**config.mk**
```make
export PLATFORM = ihp-sg13g2
export DESIGN_NAME = rr_arbiter_4req
export DESIGN_NICKNAME = d
export VERILOG_FILES = /design/src/rtl/rr_arbiter_4req_pkg.sv /design/src/rtl/priority_encoder_4bit.sv /design/src/rtl/rr_arbiter_4req.sv
export SDC_FILE = /design/constraint.sdc
export NUM_CORES = 1
export LEC_CHECK = 0
export ABC_AREA = 1
export BUFFER_PORTS_ARGS = -buffer_cell sg13g2_buf_2
export CAP_MARGIN = 10
export CORE_AREA = 18 18 81 84
export DETAILED_ROUTE_END_ITERATION = 7
export DIE_AREA = 0 0 99 102
export SLEW_MARGIN = 30
export SYNTH_ARGS = -nofsm -noshare
export SYNTH_HDL_FRONTEND = slang
export SYNTH_SLANG_ARGS = --single-unit
```
**constraint.sdc**
```tcl
create_clock -name clk -period 1.6 [get_ports clk]
set_input_delay 0.16 -clock clk [delete_from_list [all_inputs] [get_ports clk]]
set_output_delay 0.16 -clock clk [all_outputs]
set_load 0.005 [all_outputs]
```
**src/rtl/rr_arbiter_4req_pkg.sv**
```systemverilog
// Shared definitions for the four-requester round-robin / fixed-priority arbiter.
package rr_arbiter_4req_pkg;

  localparam int unsigned NUM_REQ          = 4;
  localparam int unsigned DEFAULT_MAX_HOLD = 8;

  typedef enum logic {
    IDLE  = 1'b0,
    GRANT = 1'b1
  } arb_state_e;

  // Bits strictly below ptr; zero when ptr == 0.
  function automatic logic [NUM_REQ-1:0] below_mask(input logic [1:0] ptr);
    return (4'b0001 << ptr) - 4'b0001;
  endfunction

  function automatic logic [NUM_REQ-1:0] to_onehot(input logic [1:0] idx);
    return 4'b0001 << idx;
  endfunction

endpackage

```
**src/rtl/priority_encoder_4bit.sv**
```systemverilog
// 4-bit priority encoder: index of the highest set bit, valid when any bit is set.
module priority_encoder_4bit
  import rr_arbiter_4req_pkg::*;
(
  input  logic [NUM_REQ-1:0] vec,
  output logic [1:0]         idx,
  output logic               valid
);

  always_comb begin
    valid = |vec;
    idx   = 2'd0;
    if (vec[3]) begin
      idx = 2'd3;
    end else if (vec[2]) begin
      idx = 2'd2;
    end else if (vec[1]) begin
      idx = 2'd1;
    end else begin
      idx = 2'd0;
    end
  end

endmodule

```
**src/rtl/rr_arbiter_4req.sv**
```systemverilog
// Four-requester arbiter with fixed or round-robin priority, grant hold and a
// hold-time limit that forces rotation when other requesters are waiting.
module rr_arbiter_4req
  import rr_arbiter_4req_pkg::*;
#(
  parameter int unsigned MAX_HOLD = DEFAULT_MAX_HOLD,
  parameter int unsigned CNT_W    = 4
) (
  input  logic               clk,
  input  logic               rst_n,
  input  logic [NUM_REQ-1:0] req,
  input  logic               rr_en,
  output logic [NUM_REQ-1:0] gnt,
  output logic [1:0]         gnt_id,
  output logic               gnt_valid,
  output logic [CNT_W-1:0]   hold_cnt
);

  localparam int unsigned HoldLastInt = (MAX_HOLD == 0) ? 0 : MAX_HOLD - 1;
  localparam logic [CNT_W-1:0] HoldLast = CNT_W'(HoldLastInt);

  if ((1 << CNT_W) <= MAX_HOLD) begin : g_bad_cnt_w
    $fatal(1, "CNT_W too narrow for MAX_HOLD");
  end

  arb_state_e          state;
  logic [1:0]          last;
  logic [NUM_REQ-1:0]  cand;
  logic                want_arb;
  logic                arb;
  logic                go_idle;
  logic                at_limit;
  logic                hold_sat;
  logic [1:0]          m_idx;
  logic                m_valid;
  logic [1:0]          u_idx;
  logic                u_valid;
  logic [1:0]          winner;

  priority_encoder_4bit u_enc_masked (
    .vec   (cand & below_mask(last)),
    .idx   (m_idx),
    .valid (m_valid)
  );

  priority_encoder_4bit u_enc_full (
    .vec   (cand),
    .idx   (u_idx),
    .valid (u_valid)
  );

  // Round-robin prefers requesters below the last winner, then wraps to the top.
  assign winner = (rr_en && m_valid) ? m_idx : u_idx;

  assign at_limit = (MAX_HOLD != 0) && (hold_cnt == HoldLast);
  // With no limit the counter just parks at its maximum instead of wrapping.
  assign hold_sat = (MAX_HOLD != 0) ? at_limit : (&hold_cnt);

  always_comb begin
    cand     = req;
    want_arb = 1'b0;
    if (state == IDLE) begin
      want_arb = 1'b1;
    end else if (!req[gnt_id]) begin
      want_arb = 1'b1;
    end else if (at_limit && |(req & ~gnt)) begin
      want_arb = 1'b1;
      cand     = req & ~gnt;
    end
  end

  assign arb     = want_arb && u_valid;
  assign go_idle = want_arb && !u_valid;

  always_ff @(posedge clk or negedge rst_n) begin
    if (!rst_n) begin
      state     <= IDLE;
      last      <= 2'd0;
      gnt       <= '0;
      gnt_id    <= 2'd0;
      gnt_valid <= 1'b0;
      hold_cnt  <= '0;
    end else if (arb) begin
      state     <= GRANT;
      last      <= winner;
      gnt       <= to_onehot(winner);
      gnt_id    <= winner;
      gnt_valid <= 1'b1;
      hold_cnt  <= '0;
    end else if (go_idle) begin
      state     <= IDLE;
      gnt       <= '0;
      gnt_id    <= 2'd0;
      gnt_valid <= 1'b0;
      hold_cnt  <= '0;
    end else if (state == GRANT && !hold_sat) begin
      hold_cnt <= hold_cnt + CNT_W'(1);
    end
  end

endmodule

```
==> run metrics, run 1 <==
crit path from hold_cnt[1]; clk sink count 13; final worst path period share 0.889; hold crit path type in2async; post-route insts no fill 130; clk buf depth 2; CTS Root Cell buf_2; Worst Setup EP gnt_id[0]; DRC 0; Pleak 154 nW; critical path class reg2reg; vias in the first global route 688; Die Width 99 um; hpwl dp 2070 um; Crit path largest cell delay 230 ps; slowest CP cell dfrbpq_1; Pwr Density 721 nW/um2; CP most frequent cell nand2_1; port bufs 17; YS warnings 1; max-cap violations 0; grt total ovfl 0; Setup Viol. Count Final 0; Synth Instances 106; #FFs+latches synth 13; DR vias 663; Cell Rows 17; dpl ws 178 ps; min Tclk post-route 1420 ps; Worst-Skew Late Latency 180 ps; NumNets Final 138; register area share after synthesis 0.466; pins over their fanout limit 0; outcome finished, final reports clean; antenna-violating nets left 0; initial core utilization 0.341; CTS tree done; n_taps 0; Worst R2R End gnt_id[0]; # placed instances 124; first-pass GRT wire length 4180 um; share of post-route cells with drive strength above 1 0.215; CTS buffer count 3; CP required 1660 ps; initial antenna violation count 0; Core Area 4010 um2; CTS H-tree lvls 1; crit start category flip-flop; Slew headroom 0.909; Global Route Usage Sum 0.0377; worst vdd ir 4.87 mV; Chip Height 102 um; area grow syn2layout 15.4%; Slew @ Worst Pin 228 ps; initial DRC count 32; DRT Wirelength 2490 um; CP arrival 1480 ps; r2r worst-path depth 13; routed vias/inst 5.10; fmax 703 MHz; reg2reg start hold_cnt[1]; die area 10100 um2; final hold violation count 0; cell area after synthesis 1370 um2; placed inst area 1530 um2; Synth cell types 17; routability cong. 0.451; worst reg2reg setup slack 180 ps; DR pass1 iterations 4; Final Util 0.394; PnR worst setup slack 178 ps; Antenna Cells 0; worst-path fanout max 5; clock skew 10.4 ps; Avg WL per Cell 19.1 um; Avg Cell Area, Syn 12.9 um2; largest net degree at the start of global routing 9; worst-path cell chain nand2_2 -> nor2_2 -> nand2_2 -> nor2_2 -> nand3_1 -> nand3_1 -> nand3_1 -> buf_1 -> nand2_1 -> nand2_1 -> nand2_1 -> nand2_1 -> nand2_1; Syn Nets 113; Worst-path clk slew 80 ps; design area 1580 um2; Worst Setup End Kind flip-flop; IO Pins 18; Slew Limit Fails 0
[final cells by class]
type,count,area (um2)
Clock inverter,1,5.44
Clock buffer,3,27.2
Inverter,19,103
Fill cell,276,2430
Sequential cell,13,639
Multi-Input combinational cell,74,628
Timing Repair Buffer,20,176
[report_power, final]
group          switching [mW]  total [mW]  internal [mW]
Combinational           0.215       0.369          0.154
Sequential             0.0667       0.663          0.596
Clock                  0.0668       0.107         0.0396
Total                   0.349        1.14          0.790
[layout by cell type (no fill, tap or decap)]
master / n
a21oi_1: 5
and2_1: 1
nand3b_1: 1
o21ai_1: 2
nor2b_1: 3
nor2_2: 3
nand3_1: 7
inv_1: 20
buf_1: 3
a21oi_2: 1
buf_2: 20
dfrbpq_1: 12
nand2b_1: 1
nand2_2: 3
dfrbpq_2: 1
nand4_1: 1
nor2_1: 4
nor3_1: 2
xnor2_1: 2
nand2_1: 38
[stage by stage]
stage | hold WS [ps] | TNS (ps) | power, mW
2_1_floorplan | 257 | 0 | 0.896
3_3_place_gp | 297 | 0 | 1.03
3_5_place_dp | 311 | 0 | 1.04
4_1_cts | 200 | 0 | 1.14
5_1_grt | 187 | -0.552 | 1.22
6_report | 196 | 0 | 1.14
[state kept, by name, summed over array words and instances (netlist names)]
name,cells
gnt,4
hold_cnt,4
gnt_id,2
last,2
state,1
[metal layers]
metal	vias up	track usage	wire length (um)	share of wire
Metal1	381	-	-	-
Metal2	276	0.103	1450	0.58
Metal3	6	0.0524	1010	0.40
Metal4	0	0	34	0.014
Metal5	-	0	0	0
[worst max-delay path, delay by kind of cell (launching register included)]
| kind | cells | cell delay (ps) |
|---|---|---|
| buffers and inverters | 1 | 100 |
| flip-flops | 1 | 230 |
| AND/OR/NAND/NOR | 12 | 970 |
[Yosys cell counts]
master	number	area, um2
a21oi_1	5	45.4
dfrbpq_1	13	637
xnor2_1	2	29.0
nand2_1	38	276
nor2_1	4	29.0
a21oi_2	1	14.5
nor2b_1	3	27.2
and2_1	1	9.07
nor3_1	2	18.1
inv_1	19	103
nand3b_1	1	12.7
nand3_1	7	63.5
nor2_2	3	32.7
o21ai_1	2	18.1
nand4_1	1	10.9
nand2b_1	1	9.07
nand2_2	3	32.7
[how the worst min path moves through the flow]
stage,from,to,slack (ps),cells after the start
after CTS,rst_n,gnt[1],200,1
final,rst_n,gnt[1],200,1
after detailed placement,hold_cnt[3],hold_cnt[3],310,2
after global placement,hold_cnt[3],hold_cnt[3],300,2
after floorplan,rst_n,gnt[0],260,0
after global routing,rst_n,gnt[1],190,1
[cell families (layout without fill, tap and decap cells)]
family,count (synthesis),count (layout),share of synthesized area
compound gates,8,8,0.0570
xor+xnor,2,2,0.0212
buf+inv,19,43,0.0756
flops,13,13,0.466
simple gates,64,64,0.381
[timing repair]
item                                    in CTS  in global routing
hold buffers                                 0                  0
endpoints found under the setup margin       0                  5
setup buffers                                0                  2
gates resized for setup                      0                  1
(Power assumes the default switching activity.)
==> run 2, diff against run 1 <==
==> constraint.sdc (replaced) <==
create_clock -name clk -period 1.6 [get_ports clk]
set_input_delay 0.24 -clock clk [delete_from_list [all_inputs] [get_ports clk]]
set_output_delay 0.24 -clock clk [all_outputs]
set_load 0.005 [all_outputs]
==> run metrics, run 2 (same netlist as run 1, synthesis figures left out) <==
CP required 1660 ps; r2r worst-path depth 13; DR vias 717; Power Total 1.15 mW; share of post-route cells with drive strength above 1 0.231; highest routed layer Metal4; worst vdd ir 6.66 mV; CP most frequent cell nand2_1; delay-heaviest family, CP simple AND/OR/NAND/NOR gates; DR WL Metal4 122 um; Slew Limit Fails 0; largest net degree at the start of global routing 9; Chip Height 102 um; max-cap violations 0; routed length on Metal2 1490 um; Crit path depth 13; antenna-violating nets left 0; DRT Wirelength 2610 um; crit start category flip-flop; initial core utilization 0.341; cts hold-fix bufs 0; Core Area 4010 um2; IO Pins 18; clk sink count 13; design area 1610 um2; critical path class reg2reg; hold_ws 272 ps; CTS H-tree lvls 1; CTS buffer count 3; dpl ws 150 ps; outcome finished, final reports clean; Antenna Cells 0; initial antenna violation count 0; Top Registers gnt: 4 flops, hold_cnt: 4 flops; # placed instances 124; n_taps 0; clk buf depth 2; Pwr Density 712 nW/um2; hold crit path type in2async; Metal3 routed WL 993 um; DR pass1 iterations 4; area grow syn2layout 18.0%; Crit path largest cell delay 230 ps; most frequent cells in the layout nand2_1 (37), inv_1 (20), buf_2 (20), dfrbpq_1 (10); pins over their fanout limit 0; Buf/Inv on CP 1; clock skew 11.1 ps; post-route insts no fill 134; Setup Viol. Count Final 0; Cell Rows 17; NumNets Final 142; Die Width 99 um; Worst Setup End Kind flip-flop; min Tclk post-route 1420 ps; Pleak 152 nW; Final Util 0.403; final worst path period share 0.889; worst-path fanout max 4; Global Route Usage Sum 0.0388; grt total ovfl 0; Worst-path clk slew 80 ps; Worst R2R End gnt_id[0]; final hold violation count 0; Worst Setup EP gnt_id[0]; port bufs 17; commonest non-fill, non-tap cell in the layout nand2_1; crit path from hold_cnt[0]; placed inst area 1530 um2; Avg WL per Cell 19.5 um; die area 10100 um2; setup_tns 0 ps; Worst-Skew Late Latency 180 ps; PnR worst setup slack 178 ps; slowest CP cell dfrbpq_2; Slew headroom 0.911; initial DRC count 77; CTS Root Cell buf_2; routability cong. 0.452; vias in the first global route 696; Slew @ Worst Pin 223 ps; CP arrival 1480 ps; CTS tree done; first-pass GRT wire length 4260 um; hpwl dp 2070 um; fmax 703 MHz; routed vias/inst 5.35; DRC 0; worst reg2reg setup slack 180 ps; reg2reg start hold_cnt[0]; worst-path cell chain nand2_2 -> nor2_2 -> nand2_2 -> nor2_2 -> nand3_1 -> nand3_1 -> nand3_1 -> buf_1 -> nand2_1 -> nand2_1 -> nand2_2 -> nand2_1 -> nand2_1
## run 2: cell types whose count changed in the layout (fill, tap and decap cells not counted), sizes merged
cell,change
buf,+4
## run 2: routing by layer
| metal | vias to the layer above | track usage |
|---|---|---|
| Metal3 | 27 | 0.0531 |
| Metal5 | - | 0 |
| Metal2 | 300 | 0.108 |
| Metal1 | 390 | - |
| Metal4 | 0 | 0 |
## run 2: timing repair
action / 4_1_cts / 5_1_grt
gates resized for setup: 0 / 4
setup buffers: 0 / 6
setup endpoints to repair: 0 / 8
## run 2: final cells by class
| class | instances | area (um2) |
|---|---|---|
| clock inverters | 1 | 5.44 |
| fillers | 272 | 2400 |
| inverters | 19 | 103 |
| flip-flops and latches | 13 | 642 |
| clock buffers | 3 | 27.2 |
| multi-input cells | 74 | 631 |
| repair buffers | 24 | 205 |
## run 2: worst min path at each step
stage | startpoint | endpoint | cells after the start
after floorplan | last[0] | last[0] | 2
after global placement | hold_cnt[3] | hold_cnt[3] | 2
after detailed placement | hold_cnt[3] | hold_cnt[3] | 2
after CTS | rst_n | gnt[2] | 1
after global routing | rst_n | gnt[2] | 1
final | rst_n | gnt[2] | 1
## run 2: report_power, final
group,internal (mW),switching (mW)
sequential,0.599,0.0659
clock,0.0397,0.0690
combinational,0.157,0.219
total,0.796,0.354
==> run 3, diff against run 2 <==
Settings changed: CELL_PAD_IN_SITES_DETAIL_PLACEMENT set to 1, CELL_PAD_IN_SITES_GLOBAL_PLACEMENT set to 1, PLACE_DENSITY_LB_ADDON set to 0.1.
==> run metrics, run 3 (same netlist as run 1, synthesis figures left out) <==
clk buf depth 2; initial antenna violation count 0; IO Pins 18; vias in the first global route 765; Cell Rows 17; n_taps 0; routed length on Metal2 1520 um; Slew Limit Fails 0; Worst-path clk slew 80 ps; share of post-route cells with drive strength above 1 0.241; outcome finished, final reports clean; worst-path cell chain nand2_2 -> nor2_2 -> nand2_2 -> nor2_2 -> buf_1 -> nand3_1 -> nand2_1 -> nand3_1 -> nand3_1 -> nand2_1 -> nor2_2 -> inv_2 -> o21ai_1; sw frac 0.314; CTS Root Cell buf_2; area grow syn2layout 19.9%; grt total ovfl 0; highest routed layer Metal4; Flop pwr share 0.564; RSZ-0062 raised after global routing false; die area 10100 um2; CP arrival 1440 ps; Pwr Density 728 nW/um2; most frequent cells in the layout nand2_1 (37), buf_2 (20), inv_1 (19), buf_1 (10), dfrbpq_1 (9); design area 1640 um2; final worst path period share 0.872; Pleak 137 nW; Global Route Usage Sum 0.0406; hold crit path type in2async; Die Width 99 um; DR vias 703; DR pass1 iterations 3; initial core utilization 0.341; final hold violation count 0; PnR worst setup slack 204 ps; antenna-violating nets left 0; port bufs 17; largest net degree at the start of global routing 9; NumNets Final 145; Slew @ Worst Pin 224 ps; pins over their fanout limit 0; DR WL Metal4 3 um; routability cong. 0.455; Core Area 4010 um2; Metal3 routed WL 1200 um; DRT Wirelength 2730 um; Setup Viol. Count Final 0; hpwl dp 2190 um; Chip Height 102 um; fmax 716 MHz; placed inst area 1540 um2; CTS buffer count 3; P_sw 0.375 mW; Worst Setup End Kind flip-flop; CTS tree done; CP required 1640 ps; clk sink count 13; Crit path largest cell delay 220 ps; internal power 0.819 mW; slowest CP cell dfrbpq_2; routed vias/inst 5.13; Clock power frac 0.090; max-cap violations 0; min Tclk post-route 1400 ps; DRC 0; Antenna Cells 0; Worst-Skew Late Latency 170 ps; clock skew 4.45 ps; Top Registers gnt: 4 flops, hold_cnt: 4 flops; combinational share of power 0.346; hold_ws 281 ps; critical path class reg2reg; first-pass GRT wire length 4520 um; worst vdd ir 3.90 mV; dpl ws 139 ps; Avg WL per Cell 19.9 um; crit start category flip-flop; worst-path fanout max 5; Power Total 1.19 mW; commonest non-fill, non-tap cell in the layout nand2_1; initial DRC count 8; setup_tns 0 ps; CTS H-tree lvls 1; Slew headroom 0.911
run 3: final cells by class:
type                       instances  area [um2]
multi-input combinational         74         631
clock buffer                       3        27.2
fill                             325        2370
inverter                          19         105
sequential                        13         644
timing repair buffer              27         227
clock inverter                     1        5.44
run 3: power by group through the flow:
stage | Combinational [mW] | Clock (mW) | Sequential (mW)
6_report | 0.413 | 0.108 | 0.673
5_1_grt | 0.479 | 0.123 | 0.687
4_1_cts | 0.384 | 0.108 | 0.670
3_5_place_dp | 0.381 | 0 | 0.680
3_3_place_gp | 0.379 | 0 | 0.678
2_1_floorplan | 0.238 | 0 | 0.658
run 3: worst paths after layout:
check,start,to,slack [ps],cells past startpoint
setup / recovery,hold_cnt[1],gnt_id[1],200,13
hold / removal,rst_n,gnt[3],280,1
setup reg to reg,hold_cnt[1],gnt_id[1],200,13
hold reg to reg,hold_cnt[0],hold_cnt[0],320,1
max in group asynchronous,rst_n,state,1020,2
min in group clk,hold_cnt[0],hold_cnt[0],320,1
run 3: what timing repair did:
item / CTS / global route
setup buffers: 0 / 8
hold buffers: 0 / 0
gates resized for setup: 0 / 6
hold endpoints to repair: 0 / 0
endpoints found under the setup margin: 0 / 8
run 3: critical path, delay by kind of cell, from the launching register on:
kind	cells	cell delay, ps
buf+inv	2	140
compound gates	1	40
simple gates	10	870
flops	1	220
run 3: metal layers:
| layer | vias up | GRT usage |
|---|---|---|
| Metal1 | 395 | - |
| Metal4 | 0 | 0 |
| Metal2 | 306 | 0.0983 |
| Metal5 | - | 0 |
| Metal3 | 2 | 0.0669 |
run 3: stage by stage:
| stage | utilization | cells |
|---|---|---|
| after detailed placement | 0.383 | 125 |
| after global placement | 0.383 | 125 |
| after floorplan | - | 106 |
| final | 0.409 | 137 |
| after CTS | 0.391 | 129 |
| after global routing | 0.409 | 137 |
